`config.mk`:
```
export PLATFORM = asap7
export DESIGN_NAME = branch_resolve_ctrl
export DESIGN_NICKNAME = d
export VERILOG_FILES = /design/src/rtl/bp_pkg.sv /design/src/rtl/branch_fifo.sv /design/src/rtl/branch_resolve_ctrl.sv
export SDC_FILE = /design/constraint.sdc
export NUM_CORES = 1
export LEC_CHECK = 0
export BUFFER_PORTS_ARGS = -buffer_cell BUFx2_ASAP7_75t_R
export CAP_MARGIN = 10
export CORE_UTILIZATION = 55
export CORNER = BC
export CTS_BUF_LIST = BUFx8_ASAP7_75t_R BUFx16f_ASAP7_75t_R
export CTS_CLUSTER_DIAMETER = 8
export DETAILED_ROUTE_END_ITERATION = 10
export HOLD_SLACK_MARGIN = 10.0
export PLACE_DENSITY_LB_ADDON = 0.08
export RECOVER_POWER = 100
export SLEW_MARGIN = 10
export SYNTH_ARGS = -nofsm -noshare
export SYNTH_HDL_FRONTEND = slang
export SYNTH_SLANG_ARGS = --single-unit
```
`constraint.sdc`:
```
# times in ps, capacitances in fF
create_clock -name clk_i -period 340 [get_ports clk_i]
set_clock_uncertainty 5 [all_clocks]
set_input_delay 68 -clock clk_i [delete_from_list [all_inputs] [get_ports clk_i]]
set_output_delay 68 -clock clk_i [all_outputs]
set_load 1 [all_outputs]
```
`src/rtl/bp_pkg.sv`:
```
// Shared types for the branch resolution controller: FSM state encoding,
// queue entry layout and a saturating counter helper.
package bp_pkg;

    // Widest PC the queue entry can carry; the controller's AW must not exceed it.
    localparam int unsigned BP_PC_W_MAX = 32;

    // Width of the mispredict statistics counter.
    localparam int unsigned BP_CNT_W = 16;

    // Controller states: normal issue tracking, or holding the pipeline flush.
    typedef enum logic [0:0] {
        ST_NORMAL  = 1'b0,
        ST_RECOVER = 1'b1
    } bp_state_e;

    // One in-flight branch: predicted direction and the PC to use if it is wrong.
    typedef struct packed {
        logic                   pred;
        logic [BP_PC_W_MAX-1:0] alt_pc;
    } bp_entry_t;

    // Increment that sticks at all-ones instead of wrapping.
    function automatic logic [BP_CNT_W-1:0] sat_inc(input logic [BP_CNT_W-1:0] val);
        logic [BP_CNT_W-1:0] res;
        if (val == {BP_CNT_W{1'b1}}) begin
            res = val;
        end else begin
            res = val + BP_CNT_W'(1);
        end
        return res;
    endfunction

endpackage

```
`src/rtl/branch_fifo.sv`:
```
// In-flight branch queue: power-of-two FIFO with synchronous clear.
// A push while full is accepted only when a pop happens in the same cycle,
// so a full queue can be refilled as its head retires.
module branch_fifo #(
    parameter int unsigned DEPTH = 4,
    parameter int unsigned DW    = 8,
    localparam int unsigned PW   = $clog2(DEPTH),
    localparam int unsigned CW   = $clog2(DEPTH) + 1
) (
    input  logic          clk_i,
    input  logic          rst_i,
    input  logic          clear_i,
    input  logic          push_i,
    input  logic [DW-1:0] wdata_i,
    input  logic          pop_i,
    output logic [DW-1:0] rdata_o,
    output logic          full_o,
    output logic          empty_o,
    output logic [CW-1:0] count_o
);

    logic [DW-1:0] mem_r [DEPTH];
    logic [PW-1:0] wr_ptr_r;
    logic [PW-1:0] rd_ptr_r;
    logic [CW-1:0] count_r;
    logic          full_s;
    logic          empty_s;
    logic          do_push_s;
    logic          do_pop_s;

    // Qualify push/pop against occupancy; clear overrides both.
    always_comb begin
        full_s    = (count_r == CW'(DEPTH));
        empty_s   = (count_r == CW'(0));
        do_pop_s  = pop_i & ~empty_s & ~clear_i;
        do_push_s = push_i & ~clear_i & (~full_s | do_pop_s);
    end

    // Entry storage; written at the tail on every accepted push.
    always_ff @(posedge clk_i or negedge rst_i) begin
        if (!rst_i) begin
            for (int i = 0; i < int'(DEPTH); i++) begin
                mem_r[i] <= '0;
            end
        end else if (do_push_s) begin
            mem_r[wr_ptr_r] <= wdata_i;
        end
    end

    // Pointer and occupancy tracking; pointers wrap naturally modulo DEPTH.
    always_ff @(posedge clk_i or negedge rst_i) begin
        if (!rst_i) begin
            wr_ptr_r <= '0;
            rd_ptr_r <= '0;
            count_r  <= '0;
        end else if (clear_i) begin
            wr_ptr_r <= '0;
            rd_ptr_r <= '0;
            count_r  <= '0;
        end else begin
            if (do_push_s) begin
                wr_ptr_r <= wr_ptr_r + PW'(1);
            end
            if (do_pop_s) begin
                rd_ptr_r <= rd_ptr_r + PW'(1);
            end
            case ({do_push_s, do_pop_s})
                2'b10:   count_r <= count_r + CW'(1);
                2'b01:   count_r <= count_r - CW'(1);
                default: count_r <= count_r;
            endcase
        end
    end

    assign rdata_o = mem_r[rd_ptr_r];
    assign full_o  = full_s;
    assign empty_o = empty_s;
    assign count_o = count_r;

endmodule

```
`src/rtl/branch_resolve_ctrl.sv`:
```
// Branch resolution controller. Tracks predicted branches from ID in order,
// compares each against its EX outcome, trains the predictor, and on a
// mispredict squashes all younger branches and holds a fetch redirect.
module branch_resolve_ctrl
    import bp_pkg::*;
#(
    parameter int unsigned DEPTH          = 4,
    parameter int unsigned AW             = 32,
    parameter int unsigned RECOVER_CYCLES = 1
) (
    input  logic          clk_i,
    input  logic          rst_i,
    input  logic          br_valid_i,
    input  logic          predict_i,
    input  logic [AW-1:0] alt_pc_i,
    input  logic          res_valid_i,
    input  logic          res_taken_i,
    output logic          update_o,
    output logic          result_o,
    output logic          stall_o,
    output logic          flush_o,
    output logic [AW-1:0] redirect_pc_o,
    output logic [15:0]   mispred_cnt_o,
    output logic          err_o
);

    localparam int unsigned CW = $clog2(DEPTH) + 1;
    localparam int unsigned TW = 3;

    bp_state_e             state_r;
    logic [TW-1:0]         timer_r;
    logic                  flush_r;
    logic [AW-1:0]         redirect_r;
    logic                  update_r;
    logic                  result_r;
    logic [BP_CNT_W-1:0]   mispred_cnt_r;
    logic                  err_r;

    bp_entry_t             wr_entry_s;
    bp_entry_t             head_s;
    logic                  full_s;
    logic                  empty_s;
    logic [CW-1:0]         count_s;
    logic                  normal_s;
    logic                  pop_s;
    logic                  push_s;
    logic                  mispred_s;
    logic                  stall_s;
    logic                  empty_err_s;

    // Pack the incoming branch into a queue entry.
    always_comb begin
        wr_entry_s        = '0;
        wr_entry_s.pred   = predict_i;
        wr_entry_s.alt_pc = BP_PC_W_MAX'(alt_pc_i);
    end

    // Resolution, mispredict detection and enqueue qualification. A mispredict
    // blocks the enqueue because the new branch is younger and gets squashed.
    always_comb begin
        normal_s    = (state_r == ST_NORMAL);
        pop_s       = res_valid_i & ~empty_s;
        mispred_s   = pop_s & (head_s.pred != res_taken_i);
        push_s      = br_valid_i & normal_s & ~mispred_s & (~full_s | pop_s);
        stall_s     = br_valid_i & normal_s & full_s;
        empty_err_s = res_valid_i & empty_s & normal_s;
    end

    branch_fifo #(
        .DEPTH (DEPTH),
        .DW    ($bits(bp_entry_t))
    ) u_fifo (
        .clk_i   (clk_i),
        .rst_i   (rst_i),
        .clear_i (mispred_s),
        .push_i  (push_s),
        .wdata_i (wr_entry_s),
        .pop_i   (pop_s),
        .rdata_o (head_s),
        .full_o  (full_s),
        .empty_o (empty_s),
        .count_o (count_s)
    );

    // Recovery FSM: latch the redirect on a mispredict and hold flush for the
    // configured number of cycles before accepting branches again.
    always_ff @(posedge clk_i or negedge rst_i) begin
        if (!rst_i) begin
            state_r    <= ST_NORMAL;
            timer_r    <= '0;
            flush_r    <= 1'b0;
            redirect_r <= '0;
        end else begin
            case (state_r)
                ST_NORMAL: begin
                    if (mispred_s) begin
                        state_r    <= ST_RECOVER;
                        flush_r    <= 1'b1;
                        redirect_r <= head_s.alt_pc[AW-1:0];
                        timer_r    <= TW'(RECOVER_CYCLES - 1);
                    end
                end
                ST_RECOVER: begin
                    if (timer_r == TW'(0)) begin
                        state_r <= ST_NORMAL;
                        flush_r <= 1'b0;
                    end else begin
                        timer_r <= timer_r - TW'(1);
                    end
                end
                default: begin
                    state_r <= ST_NORMAL;
                    flush_r <= 1'b0;
                    timer_r <= '0;
                end
            endcase
        end
    end

    // Predictor training strobe, one cycle after every retired branch.
    always_ff @(posedge clk_i or negedge rst_i) begin
        if (!rst_i) begin
            update_r <= 1'b0;
            result_r <= 1'b0;
        end else begin
            update_r <= pop_s;
            if (pop_s) begin
                result_r <= res_taken_i;
            end
        end
    end

    // Mispredict statistics and sticky protocol error for resolves with no branch.
    always_ff @(posedge clk_i or negedge rst_i) begin
        if (!rst_i) begin
            mispred_cnt_r <= '0;
            err_r         <= 1'b0;
        end else begin
            if (mispred_s) begin
                mispred_cnt_r <= sat_inc(mispred_cnt_r);
            end
            if (empty_err_s) begin
                err_r <= 1'b1;
            end
        end
    end

    assign update_o      = update_r;
    assign result_o      = result_r;
    assign stall_o       = stall_s;
    assign flush_o       = flush_r;
    assign redirect_pc_o = redirect_r;
    assign mispred_cnt_o = mispred_cnt_r;
    assign err_o         = err_r;

endmodule

```
==> impl_metrics.toml, run 1 <==
[floorplan]
num_io_pins = 91
die-area_um2 = 334
die_x_um = 18.3
die_h_um = 18.3
core_area_um2 = 258
initial_core_util_pct = 56.4
rows = 59

[yosys]
synth-seq-area-share_pct = 50.8
synth_cell_types = 31
netlist_instances = 1070
syn_area_per_cell_um2 = 0.136
syn_area_um2 = 145
yosysWarnings = 1
yosys_register_bits = 195

[detailed_routing]
drc_errors = 0
drt_wl_total_um = 2910
drt_iter0_drc = 272
num_vias = 10100
ant_nets = 0
detail_route.wl_per_cell_um = 2.00
dr.pass1.iters = 4
drt-vias-per-instance = 6.92

[power_and_ir_drop]
leakagePower_nw = 78.9
power.density_nw_per_um2 = 25700
vdd_drop_max_mv = 9.20

[clock_tree]
insertion_delay_ps = 66
h-tree-depth = 4
path_clk_slew_ps = 13
cts.path.max_buffers = 2
root_buffer = "BUFx8"
cts_tree = "done"
cts_buffers = 17
ctsResizeCount = 0
numClockSinks = 195
postCtsSetupRepairBufs = 0
ctsHoldBuffers = 0

[setup_path]
cp.required_ps = 379
cp_data_arrival_time_ps = 362
cp-end-kind = "register"
start_kind = "register"
worstSetupPathType = "reg -> reg"
cp_max_fo = 44
critPathSlowestCell = "DFFASRHQNx1"
cp_cell_sequence = "INVx1, OA211x2, OA21x2, OAI21x1, BUFx3, AND3x1, AO21x1"
slowest_delay_ps = 63

[placement]
gp_congestion = 0.545
post-place-ws_ps = 20.2
dp.final_hpwl_um = 1810
io_buffers = 90

[global_routing]
grt-ovfl-total = 0
top_usage_layer = "M2"
track_usage_pct = 10.7
use_m2_pct = 25.8
grt_pass1_vias = 9186
grt_pass1_wl_um = 4720
grtUsagem3_pct = 22.2
m4_usage_pct = 2.17
grt_max_degree = 79

[timing]
period_share_pct = 94.8
slew_viol_final = 0
postLayoutSetupSlackWorst_ps = 17.6
worst_pin_slew_ps = 296
tns_ps = 0
grt_setup_unrepaired = "false"
slew_headroom_pct = 7.44
min_period_ps = 322
fmax_mhz = 3100
hold_violations = 0
setup_violations = 0

[finish]
diodes = 0
fin_nets = 1361
syn2layout_area_growth_pct = 15.1
post_route_cells_drive_above_1_share_pct = 21.9
fin_util_pct = 64.9

[hold_path]
hold_class = "in -> reg"

[job]
cap_violations = 0

[status]
status = "finished clean"
worst max-delay path, delay by kind of cell (launching register included):
kind / cells / cell delay (ps)
buffers and inverters: 2 / 89
AO/OA/AOI/OAI: 4 / 106
flip-flops: 1 / 63
AND/OR/NAND/NOR: 1 / 28
cell usage in the layout (no fill, tap or decap), types with 2 or more instances in the layout:
master and instances:
INVx1 229, DFFASRHQNx1 195, TIEHIx1 195, AO21x1 166, AND3x1 139, BUFx2 98
OA211x2 70, NAND2x1 42, AND2x2 39, AOI21x1 36, BUFx3 18, BUFx16f 16
OR3x1 9, OA21x2 9, XNOR2x1 9, OR2x2 8, NOR2x1 7, OR4x1 5
OR4x2 5, OAI21x1 4, XNOR2x2 4, AND4x1 3, OR5x1 3, INVx4 3
CKINVDCx5p33 3, AO21x2 2, NAND2x2 2, OA22x2 2, INVx2 2, INVx5 2
INVx3 2, BUFx6f 2
cells in the mapped netlist:
cell type    number  share of area [%]
OR3x1             9               0.54
BUFx2            49                2.5
AND2x2           39                2.3
OA21x2            9               0.63
AO21x1          166                 10
OR2x2             8               0.48
NAND2x2           2               0.20
DFFASRHQNx1     195                 51
BUFx3            25                1.5
BUFx6f            4               0.40
AO21x2            2               0.14
XNOR2x1           9                1.1
NOR2x2            2               0.20
OR3x2             1              0.070
OR4x1             5               0.35
AOI21x1          36                2.9
TIEHIx1           1              0.030
AND3x1          139                8.4
OA211x2          70                5.6
OR5x1             3               0.24
INVx1           227                6.8
NOR3x1            1               0.11
AND4x1            3               0.21
XNOR2x2           4               0.44
AOI22x1           1               0.10
OA22x2            2               0.20
OR4x2             5               0.40
OAI21x1           4               0.32
NOR2x1            6               0.36
AO31x2            1               0.16
NAND2x1          42                2.5
metal layers:
metal  wire length [um]  vias to the layer above
M4                  282                       69
M2                 1070                     5634
M7                    0                        -
M1                    -                     3761
M6                    0                        0
M5                   64                        0
M3                 1490                      603
where the power goes:
group          internal [mW]  total [mW]  switching [mW]
combinational          0.901        1.83           0.932
clock                  0.477       0.860           0.383
sequential              1.36        1.61           0.245
total                   2.74        4.30            1.56
per-stage QoR:
step	instances	area [um^2]	hold slack, ps	power, mW
after detailed placement	1422	160	34.5	3.47
after floorplan	1264	154	33.0	3.21
after global placement	1422	160	34.1	3.45
after global routing	1454	167	20.4	4.45
final	1454	167	19.8	4.30
after CTS	1454	168	20.1	4.32
worst paths after layout:
| check | start | endpoint | slack, ps | depth (start not counted) |
|---|---|---|---|---|
| hold / removal | alt_pc_i[8] | u_fifo.mem_r[8] | 20 | 3 |
| setup / recovery | u_fifo.rd_ptr_r[1] | u_fifo.mem_r[113] | 18 | 7 |
| setup reg to reg | u_fifo.rd_ptr_r[1] | u_fifo.mem_r[113] | 18 | 7 |
| min in group asynchronous | rst_i | redirect_pc_o[25] | 42 | 1 |
| hold reg to reg | redirect_pc_o[9] | redirect_pc_o[9] | 34 | 1 |
| max in group asynchronous | rst_i | u_fifo.mem_r[113] | 143 | 2 |
sequential cells by signal, summed over array words and instances, names as in the netlist:
signal / cells
mispred_cnt_o: 16
update_o: 1
redirect_pc_o: 32
u_fifo.mem_r: 132
result_o: 1
err_o: 1
u_fifo.rd_ptr_r: 2
timer_r: 3
state_r: 1
flush_o: 1
u_fifo.count_o: 3
u_fifo.wr_ptr_r: 2
cell families (layout without fill, tap and decap cells):
logic type | count (synthesis) | in the layout | share of synthesized area (%)
and+or+nand+nor | 265 | 265 | 16.4
xor gates and xnor gates | 13 | 13 | 1.52
AOI/OAI and AO/OA | 291 | 291 | 20.0
DFF | 195 | 195 | 50.8
buffers and inverters | 305 | 377 | 11.2
other | 1 | 195 | 0.0301
cell type report:
class / count / area, um^2
Fill cell: 1455 / 90.6
Sequential cell: 195 / 73.9
Multi-Input combinational cell: 569 / 55.2
Inverter: 227 / 9.93
Timing Repair Buffer: 118 / 9.01
Tie cell: 195 / 8.53
Clock buffer: 17 / 5.31
Tap cell: 118 / 3.44
Clock inverter: 15 / 2.13
Power figures use the tool's default switching activity.
==> run 2: changes to the inputs <==
==> constraint.sdc (replaced) <==
# times in ps, capacitances in fF
create_clock -name clk_i -period 400 [get_ports clk_i]
set_clock_uncertainty 5 [all_clocks]
set_input_delay 80 -clock clk_i [delete_from_list [all_inputs] [get_ports clk_i]]
set_output_delay 80 -clock clk_i [all_outputs]
set_load 1 [all_outputs]
==> run 2 against run 1 <==
  * Largest power group unchanged
  * Highest routed layer unchanged
  * Clock power shrank 12%
  * Sequential power down 15%
  * Combinational power is 15% lower
  * Flip-flop and latch count stayed put
  * Cell area fell by 0.10%
  * Non-clock buffer count shrank 4
  * First-iteration DRC count up 0.74%
  * Critical path type unchanged
  * Global-route usage is 0.18 points lower
  * Count of clock-buffer cells in the layout increased by 1
  * Core utilization down 0.068 points
  * The run now ends with max-slew violations unresolved
==> impl_metrics.toml, run 2 (same netlist as run 1, synthesis figures left out) <==
[hold_path]
hold_class = "in -> reg"
worstHoldStart = "res_taken_i"
min_delay_path_depth = 2
hold_path_end = "result_o"

[detailed_routing]
drc_errors = 0
detail_route.wl_per_cell_um = 1.99
wl_m4_um = 267
drt-vias-per-instance = 6.93
ant_nets = 0
dr_wl_m3_um = 1480
m2_length_um = 1080
maxUsedRoutingLayer = "M5"
num_vias = 10000
dr.pass1.iters = 6
drt_wl_total_um = 2890
drt_iter0_drc = 274

[power_and_ir_drop]
power.switching_mw = 1.33
p_seq_share_pct = 37.3
p_sw_share_pct = 36.3
power.share.combinational_pct = 42.2
intPower_mw = 2.34
leakagePower_nw = 78.5
vdd_drop_max_mv = 7.40
power.density_nw_per_um2 = 22000
clkPwrFrac_pct = 20.5

[placement]
gp_congestion = 0.544
dp.final_hpwl_um = 1780
dp_cells = 1418
io_buffers = 90

[finish]
fin_nets = 1357
mostFrequentLayoutCell = "INVx1"
post_route_cells_drive_above_1_share_pct = 21.7
num-fill-cells = 1453
final_cell_mix = "INVx1 (227), DFFASRHQNx1 (195), TIEHIx1 (195)"
seq_area_um2 = 73.9
syn2layout_area_growth_pct = 15.0
final_cell_count_no_fill = 1450
largest-register = "u_fifo.mem_r"
multi_input_area_um2 = 55.1
diodes = 0
largest_register_ffs = 132

[floorplan]
die_x_um = 18.3
rows = 59
die_h_um = 18.3
die-area_um2 = 334
initial_core_util_pct = 56.4
num_io_pins = 91
core_area_um2 = 258

[clock_tree]
root_buffer = "BUFx8"
cts.path.max_buffers = 2
cts_buffers = 17
numClockSinks = 195
ctsHoldBuffers = 0
insertion_delay_ps = 61
h-tree-depth = 4
postCtsSetupRepairBufs = 0
cts_tree = "done"
path_clk_slew_ps = 11
ctsResizeCount = 0

[setup_path]
cp_max_fo = 33
cp-end-kind = "register"
r2r_slack_ps = 40
worstSetupPathType = "reg -> reg"
timing.rr.start = "u_fifo.rd_ptr_r[1]"
cp_data_arrival_time_ps = 398
r2r_end = "u_fifo.mem_r[112]"
reg2reg_depth = 6
start_kind = "register"
cp.required_ps = 438
startpoint = "u_fifo.rd_ptr_r[1]"

[timing]
worst_pin_slew_ps = 381
hold_violations = 0
tns_ps = 0
slew_headroom_pct = -19.1
grt_setup_unrepaired = "false"
min_period_ps = 360
fmax_mhz = 2780
period_share_pct = 90.0
setup_violations = 0
slew_viol_final = 55

[status]
violations = "max-slew violations"
status = "finished, violations left"

[global_routing]
grt_max_degree = 98
grt_pass1_wl_um = 4680
track_usage_pct = 10.5
grt-ovfl-total = 0
grt_pass1_vias = 9322

[job]
cap_violations = 0
==> run 2: area by class of cell <==
cell class	instances	area share, %
multi-input combinational	569	32.9
tie	195	5.10
clock buffer	18	3.28
inverter	227	5.94
clock inverter	14	1.36
timing repair buffer	114	5.13
sequential	195	44.2
tap	118	2.06
==> run 2: worst max-delay path, stage by stage, from the launching register on <==
cell,delay (ps)
DFFASRHQNx1,62
INVx1,57
OA211x2,33
OA21x2,20
OAI21x1,25
NAND2x1,106
AO21x1,28
==> run 2: worst max-delay path by stage <==
stage / slack [ps] / end / cells past startpoint
floorplan: 141 / mispred_cnt_o[3] / 8
global placement: 74 / timer_r[2] / 7
detailed placement: 70 / timer_r[2] / 7
CTS: 67 / u_fifo.mem_r[31] / 7
global route: 29 / u_fifo.mem_r[114] / 6
finish: 40 / u_fifo.mem_r[112] / 6
==> run 2: power by group through the flow <==
stage / sequential, mW / clock (mW) / combinational, mW
global placement: 1.38 / 0 / 1.54
finish: 1.37 / 0.754 / 1.55
floorplan: 1.35 / 0 / 1.38
detailed placement: 1.38 / 0 / 1.55
CTS: 1.37 / 0.756 / 1.56
global route: 1.39 / 0.777 / 1.63
==> run 2: routing by layer <==
| metal | global-route usage [%] | vias up |
|---|---|---|
| M3 | 22.0 | 605 |
| M4 | 2.12 | 71 |
| M2 | 25.3 | 5614 |
| M7 | 0 | - |
| M5 | 2.08 | 0 |
| M1 | - | 3752 |
| M6 | 0 | 0 |
==> run 2: through the flow <==
step | hold slack [ps] | util (%) | total power [mW] | setup slack (ps) | area, um^2
6_report | 33.8 | 64.8 | 3.67 | 40.0 | 167
4_1_cts | 31.3 | 65.0 | 3.69 | 67.5 | 168
3_5_place_dp | 34.4 | 62.0 | 2.94 | 69.8 | 160
3_3_place_gp | 34.1 | 62.0 | 2.93 | 74.3 | 160
2_1_floorplan | 33.0 | - | 2.73 | 141 | 154
5_1_grt | 32.3 | 64.8 | 3.80 | 29.3 | 167
==> run 3: changes to the inputs <==
--- a/config.mk
+++ b/config.mk
@@ -9,13 +9,12 @@
 export CAP_MARGIN = 10
 export CORE_UTILIZATION = 55
 export CORNER = BC
-export CTS_BUF_LIST = BUFx8_ASAP7_75t_R BUFx16f_ASAP7_75t_R
+export CTS_BUF_LIST = BUFx16f_ASAP7_75t_R
 export CTS_CLUSTER_DIAMETER = 8
 export DETAILED_ROUTE_END_ITERATION = 10
 export HOLD_SLACK_MARGIN = 10.0
 export PLACE_DENSITY_LB_ADDON = 0.08
 export RECOVER_POWER = 100
-export SLEW_MARGIN = 10
 export SYNTH_ARGS = -nofsm -noshare
 export SYNTH_HDL_FRONTEND = slang
 export SYNTH_SLANG_ARGS = --single-unit
==> run 3 against run 2 <==
  * The run still ends with max-slew violations unresolved
  * Sequential power hardly changed
  * Hold slack better by 0.37 ps
  * First-iteration DRC count grew 1.8%
  * Core utilization barely moved
  * Setup slack improved by 1.3 ps
  * Register-to-register slack is essentially flat
  * Sequential share of layout area about the same
  * Power hardly changed
  * Non-clock buffer count unchanged
  * Critical path type unchanged
==> impl_metrics.toml, run 3 (same netlist as run 1, synthesis figures left out) <==
[status]
status = "finished, violations left"
violations = "max-slew violations"

[power_and_ir_drop]
leakagePower_nw = 78.5
clkPwrFrac_pct = 20.5
vdd_drop_max_mv = 8.06
power.density_nw_per_um2 = 22000
intPower_mw = 2.34
power.switching_mw = 1.33
p_seq_share_pct = 37.3
p_sw_share_pct = 36.3
power.share.combinational_pct = 42.2

[clock_tree]
ctsResizeCount = 0
cts_buffers = 17
h-tree-depth = 4
postCtsSetupRepairBufs = 0
insertion_delay_ps = 48
path_clk_slew_ps = 11
cts_tree = "done"
numClockSinks = 195
ctsHoldBuffers = 0
root_buffer = "BUFx16f"
cts.path.max_buffers = 2

[global_routing]
track_usage_pct = 10.5
grt_pass1_vias = 9325
grt_pass1_wl_um = 4680
grt-ovfl-total = 0
grt_max_degree = 98

[timing]
slew_headroom_pct = -19.0
min_period_ps = 359
postLayoutSetupSlackWorst_ps = 41.4
setup_violations = 0
grt_setup_unrepaired = "false"
worst_pin_slew_ps = 381
slew_viol_final = 55
period_share_pct = 89.7
hold_violations = 0
tns_ps = 0
fmax_mhz = 2790

[detailed_routing]
drt_wl_total_um = 2890
drt-vias-per-instance = 6.93
dr.pass1.iters = 4
dr_wl_m3_um = 1480
drt_iter0_drc = 279
ant_nets = 0
m2_length_um = 1070
num_vias = 10000
drc_errors = 0
detail_route.wl_per_cell_um = 1.99
wl_m4_um = 274

[placement]
dp.final_hpwl_um = 1780
post-place-ws_ps = 69.8
gp_congestion = 0.544
io_buffers = 90
dp_cells = 1418

[floorplan]
num_io_pins = 91
die_x_um = 18.3
die-area_um2 = 334
die_h_um = 18.3
rows = 59
initial_core_util_pct = 56.4
core_area_um2 = 258

[finish]
post_route_cells_drive_above_1_share_pct = 21.7
final_cell_mix = "INVx1 (227), DFFASRHQNx1 (195), TIEHIx1 (195)"
fin_nets = 1357
largest_register_ffs = 132
mostFrequentLayoutCell = "INVx1"
largest-register = "u_fifo.mem_r"
num-fill-cells = 1450
final_cell_count_no_fill = 1450
diodes = 0
syn2layout_area_growth_pct = 15.0

[setup_path]
reg2reg_depth = 6
critPathSlowestCell = "NAND2x1"
path_delay_family = "compound AO/OA/AOI/OAI gates"
start_kind = "register"
r2r_slack_ps = 41
cp-end-kind = "register"
cp_max_fo = 33
cp.required_ps = 427
r2r_end = "u_fifo.mem_r[122]"
path_buf_inv = 1
worstSetupPathType = "reg -> reg"
cp_data_arrival_time_ps = 386
worst-path-stages = 6
slowest_delay_ps = 105
cp_cell_sequence = "INVx1, OA211x2, OA21x2, OAI21x1, NAND2x1, AO21x1"
timing.rr.start = "u_fifo.rd_ptr_r[1]"
critPathCapture = "u_fifo.mem_r[122]"
startpoint = "u_fifo.rd_ptr_r[1]"

[job]
cap_violations = 0

[hold_path]
hold_class = "reg -> reg"
==> run 3: changes by cell type in the layout (fill, tap and decap cells not counted) <==
cell     delta
INVx2       +1
BUFx16f     +1
BUFx8       -2
==> run 3: power by group through the flow <==
stage	combinational [mW]	clock (mW)	sequential, mW
after floorplan	1.38	0	1.35
after detailed placement	1.55	0	1.38
after global routing	1.63	0.773	1.39
final	1.55	0.751	1.37
after CTS	1.56	0.752	1.37
after global placement	1.54	0	1.38
==> run 3: worst min-delay path by stage <==
| stage | slack, ps | startpoint | to | cells past startpoint |
|---|---|---|---|---|
| floorplan | 33 | redirect_pc_o[0] | redirect_pc_o[0] | 1 |
| global route | 35 | redirect_pc_o[24] | redirect_pc_o[24] | 1 |
| finish | 34 | redirect_pc_o[10] | redirect_pc_o[10] | 1 |
| CTS | 35 | redirect_pc_o[15] | redirect_pc_o[15] | 1 |
| global placement | 34 | redirect_pc_o[11] | redirect_pc_o[11] | 1 |
| detailed placement | 34 | redirect_pc_o[15] | redirect_pc_o[15] | 1 |
==> run 3: worst reg2reg max path, stage delays in order (launching register included) <==
cell and delay, ps:
DFFASRHQNx1 62, INVx1 57, OA211x2 34, OA21x2 20
OAI21x1 26, NAND2x1 107, AO21x1 35
==> run 3: cell type report <==
type,count,area [um^2],share of cell area [%]
clock inverter,15,2.33,1.39
sequential,195,73.9,44.2
timing repair buffer,114,8.57,5.13
tap,118,3.44,2.06
multi-input combinational,569,55.1,32.9
clock buffer,17,5.45,3.26
tie,195,8.53,5.10
inverter,227,9.93,5.94
==> run 3: metrics by stage <==
step                total power [mW]  utilization [%]  hold slack (ps)  cell area (um^2)
floorplan                       2.73                -             33.0               154
global placement                2.93             62.0             34.1               160
detailed placement              2.94             62.0             34.4               160
CTS                             3.68             65.0             34.6               168
global route                    3.79             64.8             35.3               167
finish                          3.67             64.8             34.1               167
==> run 3: metal layers <==
layer / global-route usage, % / share of wire [%]
M7: 0 / 0
M2: 25.3 / 37
M5: 2.08 / 2.2
M3: 22.0 / 51
M6: 0 / 0
M4: 2.12 / 9.5
